<file path="src/rtl/connect4_key_cursor_if.sv">
// Keyboard-side bus of the Connect-4 drop cursor: raw frame clock and keycode in,
// cursor position and drop request handshake out.
interface connect4_key_cursor_if;
  logic       frame_clk;
  logic [7:0] keycode;
  logic       drop_ack;
  logic [2:0] cursor_col;
  logic [9:0] cursor_x;
  logic       drop_req;
  logic [2:0] drop_col;

  modport master (
    output frame_clk,
    output keycode,
    output drop_ack,
    input  cursor_col,
    input  cursor_x,
    input  drop_req,
    input  drop_col
  );

  modport slave (
    input  frame_clk,
    input  keycode,
    input  drop_ack,
    output cursor_col,
    output cursor_x,
    output drop_req,
    output drop_col
  );
endinterface

</file>
<file path="src/rtl/connect4_key_cursor.sv">
// HID keycode to drop-column cursor: press-edge stepping with frame-tick auto-repeat,
// plus a req/ack drop handshake that freezes the cursor while a drop is pending.
module connect4_key_cursor #(
  parameter int         NUM_COLS     = 7,
  parameter int         START_COL    = 3,
  parameter int         COL_X0       = 128,
  parameter int         COL_PITCH    = 64,
  parameter int         REPEAT_DELAY = 20,
  parameter int         REPEAT_RATE  = 6,
  parameter logic [7:0] KEY_LEFT     = 8'h04,
  parameter logic [7:0] KEY_RIGHT    = 8'h07,
  parameter logic [7:0] KEY_DROP     = 8'h2C
) (
  input  logic                  Clk,
  input  logic                  Reset,
  connect4_key_cursor_if.slave  bus
);

  localparam int CNT_MAX = (REPEAT_DELAY > REPEAT_RATE) ? REPEAT_DELAY : REPEAT_RATE;
  localparam int CNT_W   = $clog2(CNT_MAX + 1);

  localparam logic [2:0]       COL_MAX    = 3'(NUM_COLS - 1);
  localparam logic [2:0]       COL_START  = 3'(START_COL);
  localparam logic [CNT_W-1:0] CNT_ZERO   = {CNT_W{1'b0}};
  localparam logic [CNT_W-1:0] CNT_ONE    = CNT_W'(1);
  localparam logic [CNT_W-1:0] CNT_DELAY  = CNT_W'(REPEAT_DELAY);
  localparam logic [CNT_W-1:0] CNT_RATE   = CNT_W'(REPEAT_RATE);

  typedef enum logic [1:0] {
    CLS_NONE  = 2'd0,
    CLS_LEFT  = 2'd1,
    CLS_RIGHT = 2'd2,
    CLS_DROP  = 2'd3
  } key_cls_t;

  typedef enum logic {
    ST_IDLE = 1'b0,
    ST_REQ  = 1'b1
  } drop_st_t;

  function automatic key_cls_t classify(input logic [7:0] code);
    key_cls_t cls;
    case (code)
      KEY_LEFT:  cls = CLS_LEFT;
      KEY_RIGHT: cls = CLS_RIGHT;
      KEY_DROP:  cls = CLS_DROP;
      default:   cls = CLS_NONE;
    endcase
    return cls;
  endfunction

  // Registered state
  logic             fs1_q, fs2_q, fs3_q;
  key_cls_t         prev_cls_q;
  logic [CNT_W-1:0] cnt_q, cnt_d;
  logic [2:0]       cursor_col_q, cursor_col_d;
  drop_st_t         state_q, state_d;
  logic             drop_req_q, drop_req_d;
  logic [2:0]       drop_col_q, drop_col_d;

  // Combinational decode
  key_cls_t key_cls_s;
  logic     frame_tick_s;
  logic     press_s;
  logic     lr_s;
  logic     step_s;

  assign key_cls_s    = classify(bus.keycode);
  assign frame_tick_s = fs2_q & ~fs3_q;
  assign press_s      = (key_cls_s != CLS_NONE) && (key_cls_s != prev_cls_q);
  assign lr_s         = (key_cls_s == CLS_LEFT) || (key_cls_s == CLS_RIGHT);

  // Repeat counter runs regardless of the drop FSM; only the cursor step is gated by it.
  always_comb begin
    cnt_d  = cnt_q;
    step_s = 1'b0;
    if (!lr_s) begin
      cnt_d = CNT_ZERO;
    end else if (press_s) begin
      cnt_d  = CNT_DELAY;
      step_s = 1'b1;
    end else if (frame_tick_s) begin
      if (cnt_q == CNT_ONE) begin
        cnt_d  = CNT_RATE;
        step_s = 1'b1;
      end else if (cnt_q != CNT_ZERO) begin
        cnt_d = cnt_q - CNT_ONE;
      end else begin
        cnt_d = cnt_q;
      end
    end else begin
      cnt_d = cnt_q;
    end
  end

  // Saturating cursor step, frozen while a drop is pending
  always_comb begin
    cursor_col_d = cursor_col_q;
    if (step_s && (state_q == ST_IDLE)) begin
      if (key_cls_s == CLS_LEFT) begin
        if (cursor_col_q == 3'd0) begin
          cursor_col_d = 3'd0;
        end else begin
          cursor_col_d = cursor_col_q - 3'd1;
        end
      end else begin
        if (cursor_col_q >= COL_MAX) begin
          cursor_col_d = COL_MAX;
        end else begin
          cursor_col_d = cursor_col_q + 3'd1;
        end
      end
    end else begin
      cursor_col_d = cursor_col_q;
    end
  end

  // Drop request FSM next state
  always_comb begin
    state_d    = state_q;
    drop_req_d = drop_req_q;
    drop_col_d = drop_col_q;
    case (state_q)
      ST_IDLE: begin
        if (press_s && (key_cls_s == CLS_DROP)) begin
          state_d    = ST_REQ;
          drop_req_d = 1'b1;
          drop_col_d = cursor_col_q;
        end else begin
          state_d    = ST_IDLE;
          drop_req_d = 1'b0;
        end
      end
      ST_REQ: begin
        if (bus.drop_ack) begin
          state_d    = ST_IDLE;
          drop_req_d = 1'b0;
        end else begin
          state_d    = ST_REQ;
          drop_req_d = 1'b1;
        end
      end
      default: begin
        state_d    = ST_IDLE;
        drop_req_d = 1'b0;
      end
    endcase
  end

  // All state, including the frame_clk synchroniser and its edge-detect flop
  always_ff @(posedge Clk) begin
    if (Reset) begin
      fs1_q        <= 1'b0;
      fs2_q        <= 1'b0;
      fs3_q        <= 1'b0;
      prev_cls_q   <= CLS_NONE;
      cnt_q        <= CNT_ZERO;
      cursor_col_q <= COL_START;
      state_q      <= ST_IDLE;
      drop_req_q   <= 1'b0;
      drop_col_q   <= COL_START;
    end else begin
      fs1_q        <= bus.frame_clk;
      fs2_q        <= fs1_q;
      fs3_q        <= fs2_q;
      prev_cls_q   <= key_cls_s;
      cnt_q        <= cnt_d;
      cursor_col_q <= cursor_col_d;
      state_q      <= state_d;
      drop_req_q   <= drop_req_d;
      drop_col_q   <= drop_col_d;
    end
  end

  assign bus.cursor_col = cursor_col_q;
  assign bus.cursor_x   = 10'(COL_X0) + (10'(cursor_col_q) * 10'(COL_PITCH));
  assign bus.drop_req   = drop_req_q;
  assign bus.drop_col   = drop_col_q;

endmodule

</file>
<file path="src/flat_wrapper.sv">
// flat-port wrapper written by rule: the top's interface ports become plain ports
module connect4_key_cursor_flat 
#(
  parameter int         NUM_COLS     = 7,
  parameter int         START_COL    = 3,
  parameter int         COL_X0       = 128,
  parameter int         COL_PITCH    = 64,
  parameter int         REPEAT_DELAY = 20,
  parameter int         REPEAT_RATE  = 6,
  parameter logic [7:0] KEY_LEFT     = 8'h04,
  parameter logic [7:0] KEY_RIGHT    = 8'h07,
  parameter logic [7:0] KEY_DROP     = 8'h2C
)
  (Clk, Reset, bus_frame_clk, bus_keycode, bus_drop_ack, bus_cursor_col, bus_cursor_x, bus_drop_req, bus_drop_col);
  connect4_key_cursor_if bus_i ();
  input  logic Clk;
  input  logic Reset;
  input wire logic [$bits(bus_i.frame_clk)-1:0] bus_frame_clk;
  input wire logic [$bits(bus_i.keycode)-1:0] bus_keycode;
  input wire logic [$bits(bus_i.drop_ack)-1:0] bus_drop_ack;
  output wire logic [$bits(bus_i.cursor_col)-1:0] bus_cursor_col;
  output wire logic [$bits(bus_i.cursor_x)-1:0] bus_cursor_x;
  output wire logic [$bits(bus_i.drop_req)-1:0] bus_drop_req;
  output wire logic [$bits(bus_i.drop_col)-1:0] bus_drop_col;
  assign bus_i.frame_clk = bus_frame_clk;
  assign bus_i.keycode = bus_keycode;
  assign bus_i.drop_ack = bus_drop_ack;
  assign bus_cursor_col = bus_i.cursor_col;
  assign bus_cursor_x = bus_i.cursor_x;
  assign bus_drop_req = bus_i.drop_req;
  assign bus_drop_col = bus_i.drop_col;
  connect4_key_cursor #(.NUM_COLS(NUM_COLS), .START_COL(START_COL), .COL_X0(COL_X0), .COL_PITCH(COL_PITCH), .REPEAT_DELAY(REPEAT_DELAY), .REPEAT_RATE(REPEAT_RATE), .KEY_LEFT(KEY_LEFT), .KEY_RIGHT(KEY_RIGHT), .KEY_DROP(KEY_DROP)) u_core (.Clk(Clk), .Reset(Reset), .bus(bus_i));
endmodule
</file>
<file path="config.mk">
export PLATFORM = ihp-sg13g2
export DESIGN_NAME = connect4_key_cursor_flat
export DESIGN_NICKNAME = d
export VERILOG_FILES = /design/src/rtl/connect4_key_cursor_if.sv /design/src/rtl/connect4_key_cursor.sv /design/src/flat_wrapper.sv
export SDC_FILE = /design/constraint.sdc
export NUM_CORES = 1
export LEC_CHECK = 0
export ABC_CLOCK_PERIOD_IN_PS = 1500
export BUFFER_PORTS_ARGS = -buffer_cell sg13g2_buf_2
export CAP_MARGIN = 10
export CORE_MARGIN = 20
export CORE_UTILIZATION = 49
export CTS_BUF_LIST = sg13g2_buf_2 sg13g2_buf_4 sg13g2_buf_8
export DETAILED_ROUTE_END_ITERATION = 12
export GPL_TIMING_DRIVEN = 0
export PLACE_DENSITY = 0.75
export SLEW_MARGIN = 20
export SYNTH_ARGS = -nofsm -noshare
export SYNTH_HDL_FRONTEND = slang
export SYNTH_SLANG_ARGS = --single-unit
</file>
<file path="constraint.sdc">
create_clock -name Clk -period 1.5 [get_ports Clk]
set_input_delay 0 -clock Clk [delete_from_list [all_inputs] [get_ports Clk]]
set_output_delay 0 -clock Clk [all_outputs]
set_load 0.01 [all_outputs]
</file>
<file path="ihp-sg13g2_excerpts/config.mk">
# From ihp-sg13g2/config.mk (excerpt)
# A value set with ?= is a default, which the design's own settings replace.
export DONT_USE_CELLS += \
sg13g2_lgcp_1 \
sg13g2_sighold \
sg13g2_slgcp_1 \
sg13g2_dfrbp_2
export MIN_ROUTING_LAYER    ?= Metal2
export MAX_ROUTING_LAYER    ?= Metal5
</file>
<file path="ihp-sg13g2_excerpts/tech.lef">
# From ihp-sg13g2/lef/sg13g2_tech.lef (excerpt)
LAYER Metal1
  TYPE ROUTING ;
  DIRECTION HORIZONTAL ;
  PITCH 0.42 ;
  WIDTH 0.16 ;
END Metal1
LAYER Metal2
  TYPE ROUTING ;
  DIRECTION VERTICAL ;
  PITCH 0.48 ;
  WIDTH 0.20 ;
END Metal2
LAYER Metal3
  TYPE ROUTING ;
  DIRECTION HORIZONTAL ;
  PITCH 0.42 ;
  WIDTH 0.20 ;
END Metal3
LAYER Metal4
  TYPE ROUTING ;
  DIRECTION VERTICAL ;
  PITCH 0.48 ;
  WIDTH 0.20 ;
END Metal4
LAYER Metal5
  TYPE ROUTING ;
  DIRECTION HORIZONTAL ;
  PITCH 0.42 ;
  WIDTH 0.20 ;
END Metal5
# From ihp-sg13g2/lef/sg13g2_stdcell.lef (excerpt)
SITE CoreSite
  CLASS CORE ;
  SIZE 0.48 BY 3.78 ;
END CoreSite
</file>
<file path="ihp-sg13g2_excerpts/setRC.tcl">
# From ihp-sg13g2/setRC.tcl (excerpt)
# Resistance in kohm and capacitance in pF, per um of wire. Final timing uses extracted values instead.
set_layer_rc -layer Metal2 -resistance 2.53519E-03 -capacitance 1.69121E-04
set_layer_rc -layer Metal3 -resistance 1.54329E-03 -capacitance 1.82832E-04
set_layer_rc -layer Metal4 -resistance 6.31424E-04 -capacitance 1.66454E-04
set_layer_rc -layer Metal5 -resistance 6.84051E-04 -capacitance 8.57431E-05
set_wire_rc -signal -resistance 2.07259E-03 -capacitance 1.73072E-04
set_wire_rc -clock -resistance 2.48603E-03 -capacitance 1.44812E-04
</file>
<file path="ihp-sg13g2_excerpts/cells.lib">
/* Excerpt of the cell library that the flow read, with its values unchanged. Cells: for some kinds
   of gate, the type with the most total area after synthesis of run 1. It also covers part of the
   worst setup path after synthesis of run 1. Some of that path's arcs have their delay table, in
   full. Where several tables fit an arc's edges, the slowest sets its delay; tables that set no
   delay on this path are left out. The other tables are samples, cut to their first index points.
   Other cells, attributes and tables are omitted. */
/* ihp-sg13g2/lib/sg13g2_stdcell_typ_1p20V_25C.lib */
library (sg13g2_stdcell_typ_1p20V_25C) {
  delay_model : table_lookup;
  capacitive_load_unit (1,pf);
  leakage_power_unit : "1pW";
  time_unit : "1ns";
  voltage_unit : "1V";
  nom_temperature : 25;
  nom_voltage : 1.2;
  operating_conditions (sg13g2_stdcell_typ_1p20V_25C) {
    process : 1;
    temperature : 25;
    voltage : 1.2;
  }
  power_lut_template (POWER_7x7ds1) {
    variable_1 : input_transition_time;
    variable_2 : total_output_net_capacitance;
  }
  lu_table_template (TIMING_DELAY_7x7ds1) {
    variable_1 : input_net_transition;
    variable_2 : total_output_net_capacitance;
  }
  power_lut_template (passive_POWER_7x1ds1) {
    variable_1 : input_transition_time;
  }
  cell (sg13g2_a21oi_1) {
    area : 9.072;
    cell_leakage_power : 114.477;
    pin (Y) {
      direction : "output";
      function : "!((A1*A2)+B1)";
      max_capacitance : 0.3;
    }
    pin (A1) {
      direction : "input";
      capacitance : 0.00301392;
    }
    pin (A2) {
      direction : "input";
      capacitance : 0.00304949;
    }
    pin (B1) {
      direction : "input";
      capacitance : 0.00287829;
    }
  }
  cell (sg13g2_a22oi_1) {
    area : 10.8486;
    pin (Y) {
      direction : "output";
      function : "!((A1*A2)+(B1*B2))";
      max_capacitance : 0.3;
      timing () {
        related_pin : "B1";
        timing_sense : negative_unate;
        timing_type : combinational;
        when : "(A1 * !A2)";
        cell_rise (TIMING_DELAY_7x7ds1) {
          index_1 ("0.0186, 0.0966, 0.174, 0.3294, 0.6408, 1.263, 2.5074");
          index_2 ("0.001, 0.0234, 0.039, 0.0648, 0.108, 0.18, 0.3");
          values ( \
            "0.0570122, 0.189285, 0.279486, 0.428416, 0.677611, 1.09264, 1.78424", \
            "0.0875936, 0.225227, 0.315707, 0.46484, 0.714441, 1.12967, 1.82213", \
            "0.108453, 0.259634, 0.350844, 0.499918, 0.749359, 1.16515, 1.85599", \
            "0.1374, 0.321113, 0.41991, 0.572738, 0.822456, 1.23777, 1.92887", \
            "0.176961, 0.416226, 0.535882, 0.70812, 0.969771, 1.38781, 2.07851", \
            "0.227735, 0.547114, 0.701041, 0.916426, 1.22169, 1.67299, 2.37297", \
            "0.292571, 0.718108, 0.926576, 1.20906, 1.60081, 2.14383, 2.92616" \
          );
        }
      }
    }
    pin (A1) {
      direction : "input";
      capacitance : 0.00310361;
    }
    pin (A2) {
      direction : "input";
      capacitance : 0.00309569;
    }
    pin (B1) {
      direction : "input";
      capacitance : 0.00303787;
    }
    pin (B2) {
      direction : "input";
      capacitance : 0.00301539;
    }
  }
  cell (sg13g2_dfrbpq_1) {
    area : 48.9888;
    cell_leakage_power : 510.516;
    pin (Q) {
      direction : "output";
      function : "IQ";
      max_capacitance : 0.3;
      timing () {
        related_pin : "CLK";
        timing_sense : non_unate;
        timing_type : rising_edge;
        cell_fall (TIMING_DELAY_7x7ds1) {
          index_1 ("0.0186, 0.0966, 0.174, 0.3294, 0.6408, 1.263, 2.5074");
          index_2 ("0.001, 0.0234, 0.039, 0.0648, 0.108, 0.18, 0.3");
          values ( \
            "0.154285, 0.209118, 0.243731, 0.300859, 0.396453, 0.555453, 0.820278", \
            "0.191894, 0.246853, 0.281603, 0.338701, 0.434144, 0.593605, 0.857955", \
            "0.217177, 0.272107, 0.306819, 0.363899, 0.459339, 0.618299, 0.883161", \
            "0.253708, 0.308658, 0.343414, 0.400468, 0.495945, 0.654813, 0.919667", \
            "0.304544, 0.359502, 0.394272, 0.451322, 0.546755, 0.705678, 0.97054", \
            "0.373717, 0.428682, 0.463415, 0.520528, 0.615938, 0.774976, 1.03977", \
            "0.460282, 0.51517, 0.549932, 0.607023, 0.702482, 0.861511, 1.12629" \
          );
        }
      }
    }
    pin (CLK) {
      direction : "input";
      capacitance : 0.00276968;
      internal_power () {
        rise_power (passive_POWER_7x1ds1) {
          index_1 ("0.0186, 0.0966");
          values ( \
            "0.0110468, 0.0106605" \
          );
        }
      }
    }
    pin (D) {
      direction : "input";
      capacitance : 0.00141962;
    }
    pin (RESET_B) {
      direction : "input";
      capacitance : 0.00508666;
    }
    ff (IQ,IQN) {
      clear : "RESET_B'";
      clocked_on : "CLK";
      next_state : "D";
    }
  }
  cell (sg13g2_nor2_1) {
    area : 7.2576;
    cell_leakage_power : 82.9235;
    pin (Y) {
      direction : "output";
      function : "!(A+B)";
      max_capacitance : 0.3;
      internal_power () {
        related_pin : "B";
        rise_power (POWER_7x7ds1) {
          index_1 ("0.0186, 0.0966, 0.174");
          index_2 ("0.001, 0.0234, 0.039");
          values ( \
            "0.00214703, 0.00254861, 0.00255102", \
            "0.00206685, 0.00230515, 0.00233929", \
            "0.00221496, 0.00228389, 0.00230219" \
          );
        }
      }
    }
    pin (A) {
      direction : "input";
      capacitance : 0.00304068;
    }
    pin (B) {
      direction : "input";
      capacitance : 0.00291906;
    }
  }
  cell (sg13g2_or2_1) {
    area : 9.072;
    pin (X) {
      direction : "output";
      function : "(A+B)";
      max_capacitance : 0.3;
      timing () {
        related_pin : "B";
        timing_sense : positive_unate;
        timing_type : combinational;
        cell_fall (TIMING_DELAY_7x7ds1) {
          index_1 ("0.0186, 0.0966, 0.174, 0.3294, 0.6408, 1.263, 2.5074");
          index_2 ("0.001, 0.0234, 0.039, 0.0648, 0.108, 0.18, 0.3");
          values ( \
            "0.0860163, 0.150795, 0.186651, 0.244755, 0.340859, 0.500857, 0.767174", \
            "0.117977, 0.183621, 0.219802, 0.277703, 0.373874, 0.533891, 0.800031", \
            "0.140645, 0.207804, 0.244218, 0.302437, 0.398807, 0.558768, 0.825166", \
            "0.173712, 0.24389, 0.280525, 0.338969, 0.435678, 0.595908, 0.862273", \
            "0.219241, 0.296161, 0.333912, 0.39195, 0.488291, 0.648049, 0.914875", \
            "0.278542, 0.368128, 0.406942, 0.465618, 0.561354, 0.720658, 0.987016", \
            "0.355177, 0.464747, 0.507278, 0.568846, 0.667107, 0.827075, 1.09223" \
          );
        }
      }
    }
    pin (A) {
      direction : "input";
      capacitance : 0.00246875;
    }
    pin (B) {
      direction : "input";
      capacitance : 0.00229712;
    }
  }
}
</file>
---- After elaboration in Yosys (flattened, before gate mapping) ----
Cells that the tools add are included.
storage, ports and cells
  bits in registers ....................... 17
  input bits .............................. 12
  word-level logic and storage cells ...... 56
operators by class
  add/sub/neg operators ................... 4
  order comparisons ....................... 1
  eq/ne operators ......................... 8
  muxes and demuxes ....................... 15
  bitwise gates (word level) .............. 4
  reductions and logical operators ........ 15
operators by type and width
  operator                                             count
  two-way mux 5 bit                                    4
  equality test 8 x 3 -> 1 bit, second input constant  2
  adder 8 x 9 -> 10 bit, first input constant          1
  two-way mux 3 bit                                    3
  equality test 8 x 6 -> 1 bit, second input constant  1
  two-way mux 1 bit                                    6
  case mux 2 bit (3 select lines)                      1
  AND reduction 2 bit                                  3
  nonzero test 2 bit                                   3
  equality test 5 x 1 -> 1 bit, second input constant  1
  nonzero test 5 bit                                   1
  subtractor 5 x 1 -> 5 bit, second input constant     1
  equality test 2 bit, second input constant           2
  adder 3 x 1 -> 3 bit, second input constant          1
  >= comparator 3 bit, second input constant           1
  logical AND 1 bit                                    3
  logical NOT 3 bit                                    1
  inverter 1 bit                                       3
  nonzero test 3 bit                                   1
  OR reduction 3 bit                                   1
  subtractor 3 x 1 -> 3 bit, second input constant     1
  equality test 2 x 1 -> 1 bit, second input constant  1
  inequality test 2 bit                                1
  case mux 1 bit (2 select lines)                      1
  3 further kinds                                      3

---- Depth between registers and ports, before layout ----
Gate-level depths: netlist of run 1.
  depth after elaboration ................. 7
  gate-level depth with buffers ........... 7
  mapped depth without buffers ............ 6

---- Least setup slack after synthesis of run 1 ----
No wires, ideal clock.
  kind .................................... register -> register
  start ................................... register u_core.prev_cls_q[1]
  end ..................................... register u_core.cursor_col_q[0] (netlist: u_core.bus.cursor_col[0])
  arrival ................................. 0.953 ns
  data required time ...................... 1.381 ns
  path slack .............................. 0.428 ns
  stages on the path, launching flop included .. 7
  period minus slack after synthesis ...... 1.072 ns
  path through ............................ dfrbpq_1 -> nand2b_1 -> a22oi_1 -> o21ai_1 -> o21ai_1 -> mux2_1 -> or2_1
between the ends
  longest elaborated chain between the ends .. 5
ends and longest elaborated chain
  item                    line                        text
  from (decl)             connect4_key_cursor.sv:54   key_cls_t prev_cls_q;
  from (signal assigned)  connect4_key_cursor.sv:166  prev_cls_q <= key_cls_s;
  inequality test 2 bit   connect4_key_cursor.sv:70   assign press_s = (key_cls_s != CLS_NONE) && (key_cls_s != prev_cls_q);
  logical AND 1 bit       connect4_key_cursor.sv:70
  two-way mux 1 bit       connect4_key_cursor.sv:79   end else if (press_s) begin
  two-way mux 1 bit       connect4_key_cursor.sv:77   if (!lr_s) begin
  logical AND 1 bit       connect4_key_cursor.sv:99   if (step_s && (state_q == ST_IDLE)) begin
  to (signal assigned)    connect4_key_cursor.sv:168  cursor_col_q <= cursor_col_d;
  to (decl)               connect4_key_cursor.sv:56   logic [2:0] cursor_col_q, cursor_col_d;
No other way between the ends.
A chain may end at the register's enable or synchronous reset.

---- Worst setup path after layout of run 1 ----
  start ................................... input port bus_keycode[0]
  end ..................................... register u_core.cursor_col_q[0] (netlist: u_core.bus.cursor_col[0])
between the ends
  longest elaborated chain between the ends .. 7
  elaborated cells on any way between the ends .. 14
  those cells by class .................... eq/ne: 6; mux: 4; reduce/logical: 4
ends and longest elaborated chain
  item                                                                                 line                       text
  from (decl)                                                                          flat_wrapper.sv:19         input wire logic [$bits(bus_i.keycode)-1:0] bus_keycode;
  equality test 8 x 6 -> 1 bit / equality test 8 x 3 -> 1 bit (equally long branches)  connect4_key_cursor.sv:43  case (code)
  case mux 2 bit (3 select lines) *                                                    connect4_key_cursor.sv:43
  inequality test 2 bit / nonzero test 2 bit (equally long branches)                   connect4_key_cursor.sv:70
  logical AND 1 bit                                                                    connect4_key_cursor.sv:70
  two-way mux 1 bit                                                                    connect4_key_cursor.sv:79
  two-way mux 1 bit                                                                    connect4_key_cursor.sv:77
  logical AND 1 bit                                                                    connect4_key_cursor.sv:99
Every way passes the cells marked *; elsewhere a longest branch is shown, timed or not.

---- Cells and area after synthesis of run 1, for the excerpt's cell types ----
instances and area
  cell              count  area of all instances (sq um)
  dfrbpq_1          17     832.8
  nor2_1            15     108.9
  a21oi_1           10     90.7
  or2_1             8      72.6
  a22oi_1           3      32.5
  other types (24)  79     767.5
  all cells         132    1905.0

---- Worst setup path after synthesis of run 1, arc by arc ----
No wires, ideal clock.
start of the path
  kind .................................... register -> register
  launch clock arrival .................... 0.0000 ns
arc by arc
  cell      arc       edge in and out  input slew (ns)  fanout  output load (pF)  arc delay (ns)  output arrival (ns)
  dfrbpq_1  CLK to Q  rise to fall     0.0000           7       0.0208            0.1937          0.1937
  nand2b_1  A_N to Y  fall to fall     0.0712           1       0.0029            0.0926          0.2863
  a22oi_1   B1 to Y   fall to rise     0.0369           1       0.0035            0.0792          0.3655
  o21ai_1   A2 to Y   rise to fall     0.0723           3       0.0090            0.0917          0.4572
  o21ai_1   A1 to Y   fall to rise     0.0727           5       0.0169            0.1996          0.6568
  mux2_1    S to X    rise to fall     0.2008           1       0.0022            0.2022          0.8590
  or2_1     B to X    fall to fall     0.0352           1       0.0014            0.0941          0.9531
at the end point
  arrival ................................. 0.9531 ns
  data required time ...................... 1.3807 ns
  path slack .............................. 0.4277 ns

==> flow_summary.rst, run 1 <==
.. list-table::
   :header-rows: 1

   * - Metric
     - Value
   * - Detail-routed via count per cell
     - ~5.1
   * - Final weighted congestion in routability-driven placement
     - a little under 0.5
   * - Clock latency of the later-clocked register in the worst-skew pair
     - approximately 0.20 ns
   * - Count of buffers from port buffering
     - 22
   * - Die ar.
     - roughly 10000 sq um
   * - Type of the worst setup path
     - primary input to flop
   * - Routed len/inst
     - 19.3 microns
   * - Number of storage elements in the synthesis netlist
     - 17
   * - Critical Path End Type
     - flop
   * - Peak supply drop
     - 5400 uV
   * - DRC marker count from the first detailed-route iteration
     - 62
   * - Antenna violation net count after detailed routing
     - 0
   * - Final Slew Violations
     - 0
   * - Share of the clock period used by the worst path after layout
     - a little under nine tenths
   * - Run status
     - completed
   * - Clock tree from TritonCTS
     - built
   * - Final layout net count
     - 200
   * - Highest metal layer with signal wires
     - Metal4
   * - First-pass GRT wire length
     - 6190 microns
   * - Area used by sequential logic in the layout
     - between 800 and 900 sq um
   * - Overall Global Routing Usage
     - ~5.4%
   * - Startpoint of the most critical register-to-register path
     - u_core.prev_cls_q[1]
   * - Mean Syn Cell Area
     - ~14 sq um
   * - Effective utilization at floorplan
     - 54.3%
   * - Max-Cap Viols
     - 0
   * - Launching element of the worst setup path
     - bus_keycode[0]
   * - Final hold slack
     - 0.0354 ns
   * - Routed length on Metal2
     - roughly 2200 microns
   * - Worst Reg-to-Reg Cells
     - 6
   * - Most common cell after layout, fill and taps aside
     - sg13g2_buf_2
   * - Sequential fraction of the synthesis area
     - a little over two fifths
   * - Unique cell type count in the Yosys netlist
     - 29
   * - Register clock-pin slew on the reported worst setup and hold paths
     - approximately 0.060 ns
   * - Number of hold-slack violations in the final timing report
     - 0
   * - Aggregate global routing overflow
     - 0
   * - Worst EP arrival
     - 1.38 ns
   * - Launching element type of the critical path
     - primary input
   * - Time the final worst path needs with I/O delays and setup
     - 1.29 ns
   * - Total Wirelength
     - approximately 3700 microns
   * - Setup violators final
     - 0
   * - Area share of the leading cell type in the synthesized netlist
     - a little over two fifths
   * - Register-to-Register Setup Slack
     - around 0.24 ns
   * - Max Clock Skew
     - 0.0103 ns
   * - Total CTS buffers
     - 5
   * - Number of max-fanout violations in the final report
     - 0
   * - Io pins
     - 29
   * - Maximum fanout along the worst path
     - 6
   * - Power density over the cells
     - around 350 nW/um^2
   * - Critical register-to-register path endpoint
     - u_core.bus.cursor_col[0]
   * - Top library cells by usage in the layout, fill and taps aside
     - sg13g2_buf_2, sg13g2_dfrbpq_1, sg13g2_tiehi
   * - Path type of the worst min-delay path
     - primary input to flop
   * - Clock Sinks
     - 17
   * - Destination of the critical timing path
     - u_core.bus.cursor_col[0]
   * - Max Clock Freq
     - roughly 770 MHz
   * - Clock tree root buffer cell
     - sg13g2_buf_2
   * - Final total negative setup slack
     - 0 ns
   * - Maximum number of pins on one net before global-route repair
     - 9
   * - Number of gates resized after CTS
     - 0
   * - P&R area growth vs syn
     - 25.9%
   * - Required time at the endpoint of the critical path
     - between 1.5 and 2 ns
   * - Main synth FF type
     - sg13g2_dfrbpq_1
   * - Post-detailed-placement half-perimeter wirelength
     - between 2000 and 3000 microns
   * - Total area of multi-input combinational cells
     - approximately 950 sq um
   * - Number of detailed-route iterations in the first pass
     - 4
   * - Core Region
     - roughly 3500 sq um
   * - Site row count
     - 15
   * - Fillers
     - roughly 200
   * - Actual transition at the worst max-transition pin
     - 0.266 ns
   * - Total number of yosys warnings
     - 1
   * - Number of tap cells inserted
     - 0
   * - Number of instances in the synthesized netlist
     - around 130
   * - Die extent in x
     - between 100 and 150 microns
   * - Remaining DRCs
     - 0
   * - Mapped cell area
     - about 1900 sq um
   * - Biggest area contributors in the synthesized netlist
     - sg13g2_dfrbpq_1, sg13g2_nor2_1, sg13g2_a21oi_1
   * - Routed wire length on Metal4
     - 43 microns
   * - Largest area contributor in the synthesized netlist
     - sg13g2_dfrbpq_1
   * - Diode insertion count for antenna repair
     - 0
   * - Initial antenna violation count
     - 0
   * - Ratio of cells with drive above 1 in the final layout
     - between 10% and 20%
   * - Number of global-route vias before repair
     - 1000
   * - Worst slew margin relative to its limit
     - just under 90%
   * - Vertical die dimension
     - a little over 100 microns
   * - Setup repair after global routing missed its margin
     - false
   * - H-Tree Depth
     - 2
   * - Routed vias
     - about 960
   * - Wire length on Metal3
     - approximately 1400 microns
   * - Cell leakage power
     - ~0.077 uW
   * - Maximum clock insertion buffer count
     - 2
[worst min path at each step]
stage	from	end	slack [ns]	cells past startpoint
6_report	Reset	u_core.prev_cls_q[1]	0.04	3
5_1_grt	Reset	u_core.prev_cls_q[1]	0.03	3
3_3_place_gp	bus_frame_clk	u_core.fs1_q	0.15	2
2_1_floorplan	bus_keycode[1]	u_core.prev_cls_q[0]	0.06	1
3_5_place_dp	bus_frame_clk	u_core.fs1_q	0.15	2
4_1_cts	bus_drop_ack	u_core.state_q	0.02	3
[through the flow]
stage               area [sq um]  worst slack [ns]  utilization [%]  cells  total power [uW]
floorplan                   2060             0.428                -    153               646
global placement            2260             0.287             64.3    175               663
detailed placement          2270             0.240             64.7    177               665
CTS                         2380             0.193             67.9    188               845
global route                2400             0.125             68.3    189               873
finish                      2400             0.206             68.3    189               845
[cells by family after synthesis]
group	synth area share, %
AOI/OAI and AO/OA	15.4
xor gates and xnor gates	2.29
buffers and inverters	5.52
DFF	43.7
muxes	1.90
other	0.762
and+or+nand+nor	30.4
[state kept, by name, summed over array words and instances (netlist names)]
name / flops
u_core.fs1_q: 1
u_core.bus.cursor_col: 3
u_core.state_q: 1
u_core.prev_cls_q: 2
u_core.fs2_q: 1
u_core.cnt_q: 5
u_core.bus.drop_col: 3
u_core.fs3_q: 1
[cell type report]
cell class,instances,share of cell area (%)
multi-input cells,97,39.7
inverters,6,1.36
plain buffers,10,3.03
flip-flops and latches,17,34.7
clock inverters,3,0.681
clock buffers,5,1.89
tie cells,23,6.96
repair buffers,28,11.6
[Yosys cell counts (4+ instances only)]
library cell,count
sg13g2_a21o_1,4
sg13g2_a21oi_1,10
sg13g2_buf_1,10
sg13g2_dfrbpq_1,17
sg13g2_inv_1,6
sg13g2_nand2_1,9
sg13g2_nand2b_1,6
sg13g2_nor2_1,15
sg13g2_nor2b_1,4
sg13g2_o21ai_1,10
sg13g2_or2_1,8
[timing repair]
item / in CTS / in global routing
hold endpoints to repair: 2 / 1
hold buffers: 3 / 1
setup endpoints to repair: 0 / 0
setup buffers: 0 / 0
[report_power, final]
| part | internal, uW | switching (uW) | total, uW |
|---|---|---|---|
| Sequential | 598 | 0.965 | 598 |
| Clock | 72.3 | 109 | 182 |
| Combinational | 30.4 | 34.2 | 64.6 |
[worst max-delay path: stages]
cell and delay (ns):
sg13g2_dlygate4sd3_1 0.36, sg13g2_buf_2 0.11, sg13g2_and2_1 0.10, sg13g2_a22oi_1 0.09
sg13g2_o21ai_1 0.12, sg13g2_o21ai_1 0.26, sg13g2_mux2_1 0.22, sg13g2_or2_1 0.10
[metal layers]
| layer | vias up | global-route usage [%] |
|---|---|---|
| Metal5 | - | 0 |
| Metal3 | 7 | 7.11 |
| Metal4 | 0 | 0 |
| Metal1 | 545 | - |
| Metal2 | 403 | 15.5 |
Power figures use the tool's default switching activity.
==> inputs of run 2 (changes only) <==
- CORE_MARGIN: 20 -> default
==> run 2 against run 1 <==
Hold slack lost 0.029 ns. Die area is 9.5% lower. Register-to-register slack about the same. Largest cell class unchanged.
==> flow_summary.rst, run 2 (synthesis gave the netlist of run 1 again) <==
.. list-table::
   :header-rows: 1

   * - Metric
     - Value
   * - Post-route setup slack
     - 0.221 ns (was 0.206 ns)
   * - Crit path top cell by count
     - sg13g2_o21ai_1 (unchanged)
   * - Type of the worst setup path
     - primary input to flop (unchanged)
   * - Io pins
     - 29 (unchanged)
   * - Routed length on Metal2
     - 2060 microns (was 2220 microns)
   * - Number of tap cells inserted
     - 0 (unchanged)
   * - Required time at the endpoint of the critical path
     - 1.59 ns (about the same)
   * - Ratio of cells with drive above 1 in the final layout
     - 16.0% (was 15.9%)
   * - Effective utilization at floorplan
     - 50.9% (was 54.3%)
   * - Routed wire length on Metal4
     - 104 microns (was 43 microns)
   * - Routed vias
     - 997 (was 955)
   * - Share of the clock period used by the worst path after layout
     - 85.3% (was 86.3%)
   * - Max Clock Skew
     - 0.00608 ns (was 0.0103 ns)
   * - Time the final worst path needs with I/O delays and setup
     - 1.28 ns (was 1.29 ns)
   * - Overall Global Routing Usage
     - 5.79% (was 5.37%)
   * - Maximum clock insertion buffer count
     - 2 (unchanged)
   * - Clock Sinks
     - 17 (unchanged)
   * - Maximum fanout along the worst path
     - 6 (unchanged)
   * - Peak supply drop
     - 2390 uV (was 5400 uV)
   * - Setup violators final
     - 0 (unchanged)
   * - Number of hold-slack violations in the final timing report
     - 0 (unchanged)
   * - Max reg flops
     - 5 (unchanged)
   * - Remaining DRCs
     - 0 (unchanged)
   * - Top library cells by usage in the layout, fill and taps aside
     - sg13g2_buf_2, sg13g2_dfrbpq_1, sg13g2_tiehi (unchanged)
   * - Area used by sequential logic in the layout
     - 833 sq um (unchanged)
   * - Number of max-fanout violations in the final report
     - 0 (unchanged)
   * - Total CTS buffers
     - 5 (unchanged)
   * - Path type of the worst min-delay path
     - primary input to flop (unchanged)
   * - Final layout net count
     - 199 (was 200)
   * - Max-Cap Viols
     - 0 (unchanged)
   * - Initial antenna violation count
     - 0 (unchanged)
   * - Most common cell after layout, fill and taps aside
     - sg13g2_buf_2 (unchanged)
   * - Worst slew margin relative to its limit
     - 89.1% (was 89.4%)
   * - Cell leakage power
     - 0.0948 uW (was 0.0770 uW)
   * - Number of global-route vias before repair
     - 1034 (was 1000)
   * - Power density over the cells
     - 355 nW/um^2 (was 352 nW/um^2)
   * - Slowest CP cell
     - sg13g2_dlygate4sd3_1 (unchanged)
   * - Clock tree root buffer cell
     - sg13g2_buf_2 (unchanged)
   * - Number of detailed-route iterations in the first pass
     - 4 (unchanged)
   * - Detail-routed via count per cell
     - 5.30 (was 5.05)
   * - Actual transition at the worst max-transition pin
     - 0.274 ns (was 0.266 ns)
   * - Post-detailed-placement half-perimeter wirelength
     - 2740 microns (was 2830 microns)
   * - Max Clock Freq
     - 782 MHz (was 773 MHz)
   * - Critical Path End Type
     - flop (unchanged)
   * - Diode insertion count for antenna repair
     - 0 (unchanged)
   * - Run status
     - completed (unchanged)
   * - Launching element type of the critical path
     - primary input (unchanged)
   * - Core Region
     - 3740 sq um (was 3510 sq um)
   * - Fillers
     - 206 (was 198)
   * - H-Tree Depth
     - 2 (unchanged)
   * - Final weighted congestion in routability-driven placement
     - 0.496 (was 0.492)
   * - First-pass GRT wire length
     - 5970 microns (was 6190 microns)
   * - Setup repair bufs after CTS
     - 0 (unchanged)
   * - Vertical die dimension
     - 97.4 microns (was 102 microns)
   * - P&R area growth vs syn
     - 25.0% (was 25.9%)
   * - Worst EP arrival
     - 1.37 ns (was 1.38 ns)
   * - Total Wirelength
     - 3530 microns (was 3660 microns)
   * - Setup repair after global routing missed its margin
     - false (unchanged)
   * - Final total negative setup slack
     - 0 ns (unchanged)
   * - Site row count
     - 16 (was 15)
   * - Sequence of cells on the critical path
     - dlygate4sd3_1 -> buf_2 -> and2_1 -> a22oi_1 -> o21ai_1 -> o21ai_1 -> mux2_1 -> or2_1 (unchanged)
   * - Clock latency of the later-clocked register in the worst-skew pair
     - 0.19 ns (was 0.20 ns)
   * - Register clock-pin slew on the reported worst setup and hold paths
     - 0.06 ns (about the same)
   * - Wire length on Metal3
     - 1370 microns (was 1390 microns)
   * - Maximum number of pins on one net before global-route repair
     - 9 (unchanged)
   * - Post-Place Setup Slack
     - 0.267 ns (was 0.240 ns)
   * - Routed len/inst
     - 18.8 microns (was 19.3 microns)
   * - Final Slew Violations
     - 0 (unchanged)
   * - Count of buffers from port buffering
     - 22 (unchanged)
   * - Clock tree from TritonCTS
     - built (unchanged)
   * - Die extent in x
     - 97.4 microns (was 102 microns)
   * - Register name with the most flops
     - u_core.cnt_q (unchanged)
   * - Maximum cell stage delay along the critical path
     - 0.36 ns (about the same)
   * - Aggregate global routing overflow
     - 0 (unchanged)
   * - Die ar.
     - 9480 sq um (was 10500 sq um)
   * - Antenna violation net count after detailed routing
     - 0 (unchanged)
   * - Total area of multi-input combinational cells
     - 953 sq um (unchanged)
   * - DRC marker count from the first detailed-route iteration
     - 53 (was 62)
-- run 2: cell count changes in the layout (fill, tap and decap cells not counted), sizes merged --
cell | before | now
dlygate4sd3 | 4 | 3
-- run 2: per-layer routing --
metal	vias up	global-route usage, %	share of wire (%)
Metal3	25	7.69	39
Metal5	-	0	0
Metal1	540	-	-
Metal2	432	16.6	58
Metal4	0	0.106	2.9
-- run 2: power breakdown --
| part | internal, uW | switching, uW |
|---|---|---|
| Combinational | 29.0 | 34.0 |
| Sequential | 597 | 1.04 |
| Clock | 72.4 | 113 |
| Total | 699 | 148 |
-- run 2: what timing repair did --
| action | 4_1_cts | 5_1_grt |
|---|---|---|
| endpoints found under the hold margin | 2 | 0 |
| hold buffers | 3 | 0 |
| resized for setup | 0 | 0 |
-- run 2: cell type report --
| type | count | area share [%] |
|---|---|---|
| Inverter | 6 | 1.37 |
| Clock inverter | 3 | 0.685 |
| Tie cell | 23 | 7.01 |
| Timing Repair Buffer | 27 | 11.0 |
| Clock buffer | 5 | 1.90 |
| Multi-Input combinational cell | 97 | 40.0 |
| Buffer | 10 | 3.05 |
| Sequential cell | 17 | 35.0 |
-- run 2: path summary, 6_finish.rpt --
kind	cells after the start	slack, ns	startpoint	endpoint
min	3	0.006	bus_drop_ack	u_core.state_q
max reg2reg	6	0.24	u_core.prev_cls_q[1]	u_core.bus.cursor_col[0]
min reg2reg	1	0.27	u_core.fs1_q	u_core.fs2_q
max	8	0.22	bus_keycode[0]	u_core.bus.cursor_col[0]
-- run 2: metrics by stage --
stage	total power [uW]	area (sq um)	instances	hold WS, ns	util [%]
final	847	2380	188	0.00635	63.6
after global routing	879	2380	188	0.0103	63.6
after CTS	850	2380	188	0.00842	63.6
after detailed placement	666	2270	177	0.155	60.7
after global placement	663	2260	175	0.153	60.3
after floorplan	646	2060	153	0.0603	-
-- run 2: critical path: cells and delay by family --
kind,cells,cell delay (ns)
compound gates,3,0.48
buf+inv,2,0.47
mux,1,0.22
simple gates,2,0.20
==> inputs of run 3 (changes only) <==
- CTS_BUF_LIST: sg13g2_buf_2 sg13g2_buf_4 sg13g2_buf_8 -> sg13g2_buf_4 sg13g2_buf_8
- RECOVER_POWER: default -> 25
==> run 3 against run 2 <==
Hold slack improved by 0.016 ns. Global-route usage barely moved. Power up 7.3%. Setup slack worse by 0.0034 ns. Count of clock-buffer cells in the layout did not move. Sequential power about the same. Critical path depth is the same. Critical endpoint unchanged.
==> flow_summary.rst, run 3 (synthesis gave the netlist of run 1 again) <==
.. list-table::
   :header-rows: 1

   * - Metric
     - Value
   * - Beginning of the worst hold path
     - bus_drop_ack (unchanged)
   * - Io pins
     - 29 (unchanged)
   * - Highest metal layer with signal wires
     - Metal4 (unchanged)
   * - Routed vias
     - 969 (was 997)
   * - Clock Sinks
     - 17 (unchanged)
   * - H-Tree Depth
     - 2 (unchanged)
   * - Site row count
     - 16 (unchanged)
   * - Core Region
     - 3740 sq um (unchanged)
   * - Number of standard cells in the final layout excluding fillers
     - 188 (unchanged)
   * - Worst EP arrival
     - 1.36 ns (was 1.37 ns)
   * - Total Wirelength
     - 3520 microns (was 3530 microns)
   * - Share of the clock period used by the worst path after layout
     - 85.5% (was 85.3%)
   * - Die ar.
     - 9480 sq um (unchanged)
   * - Final layout net count
     - 199 (unchanged)
   * - P&R area growth vs syn
     - 26.1% (was 25.0%)
   * - Setup violators final
     - 0 (unchanged)
   * - Time the final worst path needs with I/O delays and setup
     - 1.28 ns (about the same)
   * - Overall Global Routing Usage
     - 5.84% (was 5.79%)
   * - Ratio of cells with drive above 1 in the final layout
     - 13.8% (was 16.0%)
   * - Required time at the endpoint of the critical path
     - 1.58 ns (was 1.59 ns)
   * - Critical Path End Type
     - flop (unchanged)
   * - Number of max-fanout violations in the final report
     - 0 (unchanged)
   * - Routed wire length on Metal4
     - 50 microns (was 104 microns)
   * - Final weighted congestion in routability-driven placement
     - 0.496 (unchanged)
   * - Number of tap cells inserted
     - 0 (unchanged)
   * - Detail-routed via count per cell
     - 5.15 (was 5.30)
   * - Count of hold buffers inserted by post-cts repair
     - 3 (unchanged)
   * - Effective utilization at floorplan
     - 50.9% (unchanged)
   * - Routed length on Metal2
     - 2090 microns (was 2060 microns)
   * - Count of buffers from port buffering
     - 22 (unchanged)
   * - Number of gates resized after CTS
     - 0 (unchanged)
   * - Initial antenna violation count
     - 0 (unchanged)
   * - Maximum number of pins on one net before global-route repair
     - 9 (unchanged)
   * - Clock tree from TritonCTS
     - built (unchanged)
   * - Number of global-route vias before repair
     - 1039 (was 1034)
   * - Fillers
     - 211 (was 206)
   * - Worst Reg-to-Reg Cells
     - 6 (unchanged)
   * - Setup repair bufs after CTS
     - 0 (unchanged)
   * - Worst slew margin relative to its limit
     - 89.3% (was 89.1%)
   * - Diode insertion count for antenna repair
     - 0 (unchanged)
   * - Post-route core utilization
     - 64.1% (was 63.6%)
   * - Die extent in x
     - 97.4 microns (unchanged)
   * - Run status
     - completed (unchanged)
   * - Cell leakage power
     - 0.0929 uW (was 0.0948 uW)
   * - First-pass GRT wire length
     - 6000 microns (was 5970 microns)
   * - Antenna violation net count after detailed routing
     - 0 (unchanged)
   * - Actual transition at the worst max-transition pin
     - 0.269 ns (was 0.274 ns)
   * - Max-Cap Viols
     - 0 (unchanged)
   * - Placed cells
     - 177 (unchanged)
   * - Max reg flops
     - 5 (unchanged)
   * - Cell area after placement
     - 2270 sq um (unchanged)
   * - Launching element type of the critical path
     - primary input (unchanged)
   * - Vertical die dimension
     - 97.4 microns (unchanged)
   * - Clock tree root buffer cell
     - sg13g2_buf_4 (was sg13g2_buf_2)
   * - Routed len/inst
     - 18.7 microns (was 18.8 microns)
   * - Path type of the worst min-delay path
     - primary input to flop (unchanged)
   * - Final Cell Area
     - 2400 sq um (was 2380 sq um)
   * - DRC marker count from the first detailed-route iteration
     - 79 (was 53)
   * - Most common cell after layout, fill and taps aside
     - sg13g2_buf_2 (unchanged)
   * - Remaining DRCs
     - 0 (unchanged)
   * - Post-detailed-placement half-perimeter wirelength
     - 2740 microns (unchanged)
   * - Setup repair after global routing missed its margin
     - false (unchanged)
   * - Number of detailed-route iterations in the first pass
     - 4 (unchanged)
   * - Wire length on Metal3
     - 1380 microns (was 1370 microns)
   * - Final total negative setup slack
     - 0 ns (unchanged)
   * - Peak supply drop
     - 3720 uV (was 2390 uV)
   * - Register name with the most flops
     - u_core.cnt_q (unchanged)
   * - Maximum fanout along the worst path
     - 6 (unchanged)
   * - Number of hold-slack violations in the final timing report
     - 0 (unchanged)
   * - Max Clock Freq
     - 780 MHz (was 782 MHz)
   * - Power density over the cells
     - 378 nW/um^2 (was 355 nW/um^2)
   * - Critical register-to-register path endpoint
     - u_core.bus.cursor_col[0] (unchanged)
   * - Type of the worst setup path
     - primary input to flop (unchanged)
   * - Aggregate global routing overflow
     - 0 (unchanged)
   * - Register-to-Register Setup Slack
     - 0.26 ns (was 0.24 ns)
   * - Hold-critical path depth
     - 3 (unchanged)
   * - Maximum clock insertion buffer count
     - 2 (unchanged)
   * - Max Clock Skew
     - 0.00242 ns (was 0.00608 ns)
   * - Top library cells by usage in the layout, fill and taps aside
     - sg13g2_buf_2, sg13g2_dfrbpq_1, sg13g2_tiehi (unchanged)
   * - Register clock-pin slew on the reported worst setup and hold paths
     - 0.04 ns (was 0.06 ns)
   * - Final Slew Violations
     - 0 (unchanged)
   * - Startpoint of the most critical register-to-register path
     - u_core.prev_cls_q[1] (unchanged)
   * - Clock latency of the later-clocked register in the worst-skew pair
     - 0.18 ns (was 0.19 ns)
   * - Hold-critical path endpoint
     - u_core.state_q (unchanged)
   * - Total CTS buffers
     - 5 (unchanged)
-- run 3: changes by cell type in the layout (fill, tap and decap cells not counted) --
cell,delta
sg13g2_buf_1,+4
sg13g2_buf_2,-9
sg13g2_buf_4,+5
-- run 3: per-layer routing --
metal	track usage [%]	vias up
Metal1	-	542
Metal2	16.1	413
Metal3	8.32	14
Metal4	0	0
Metal5	0	-
-- run 3: power breakdown --
group | switching (uW) | total (uW) | internal (uW)
combinational | 33.4 | 62.4 | 29.0
clock | 116 | 245 | 128
sequential | 0.991 | 601 | 600
total | 151 | 909 | 758
-- run 3: final cells by class --
| type | instances | area [sq um] | share of cell area [%] |
|---|---|---|---|
| Timing Repair Buffer | 27 | 256 | 10.6 |
| Tie cell | 23 | 167 | 6.95 |
| Buffer | 10 | 72.6 | 3.02 |
| Sequential cell | 17 | 833 | 34.7 |
| Clock buffer | 5 | 72.6 | 3.02 |
| Inverter | 6 | 32.7 | 1.36 |
| Multi-Input combinational cell | 97 | 953 | 39.7 |
| Clock inverter | 3 | 16.3 | 0.680 |
-- run 3: stage by stage --
step                      total power, uW  hold WS, ns  setup slack, ns
after floorplan                       646       0.0603            0.428
after global placement                663        0.153            0.282
after detailed placement              666        0.155            0.267
after CTS                             914       0.0210            0.219
after global routing                  942       0.0314            0.105
final                                 909       0.0222            0.218
-- run 3: how the worst max path moves through the flow --
stage | start | to | slack, ns | depth (start not counted)
finish | bus_keycode[0] | u_core.bus.cursor_col[0] | 0.22 | 8
global route | u_core.prev_cls_q[1] | u_core.bus.cursor_col[0] | 0.11 | 6
CTS | bus_keycode[0] | u_core.bus.cursor_col[0] | 0.22 | 8
detailed placement | u_core.prev_cls_q[1] | u_core.bus.cursor_col[0] | 0.27 | 6
global placement | u_core.prev_cls_q[1] | u_core.bus.cursor_col[0] | 0.28 | 6
floorplan | u_core.prev_cls_q[1] | u_core.bus.cursor_col[0] | 0.43 | 6
-- run 3: critical path, cell delays in order --
cell,delay (ns)
sg13g2_dlygate4sd3_1,0.36
sg13g2_buf_2,0.11
sg13g2_and2_1,0.10
sg13g2_a22oi_1,0.09
sg13g2_o21ai_1,0.12
sg13g2_o21ai_1,0.26
sg13g2_mux2_1,0.22
sg13g2_or2_1,0.10
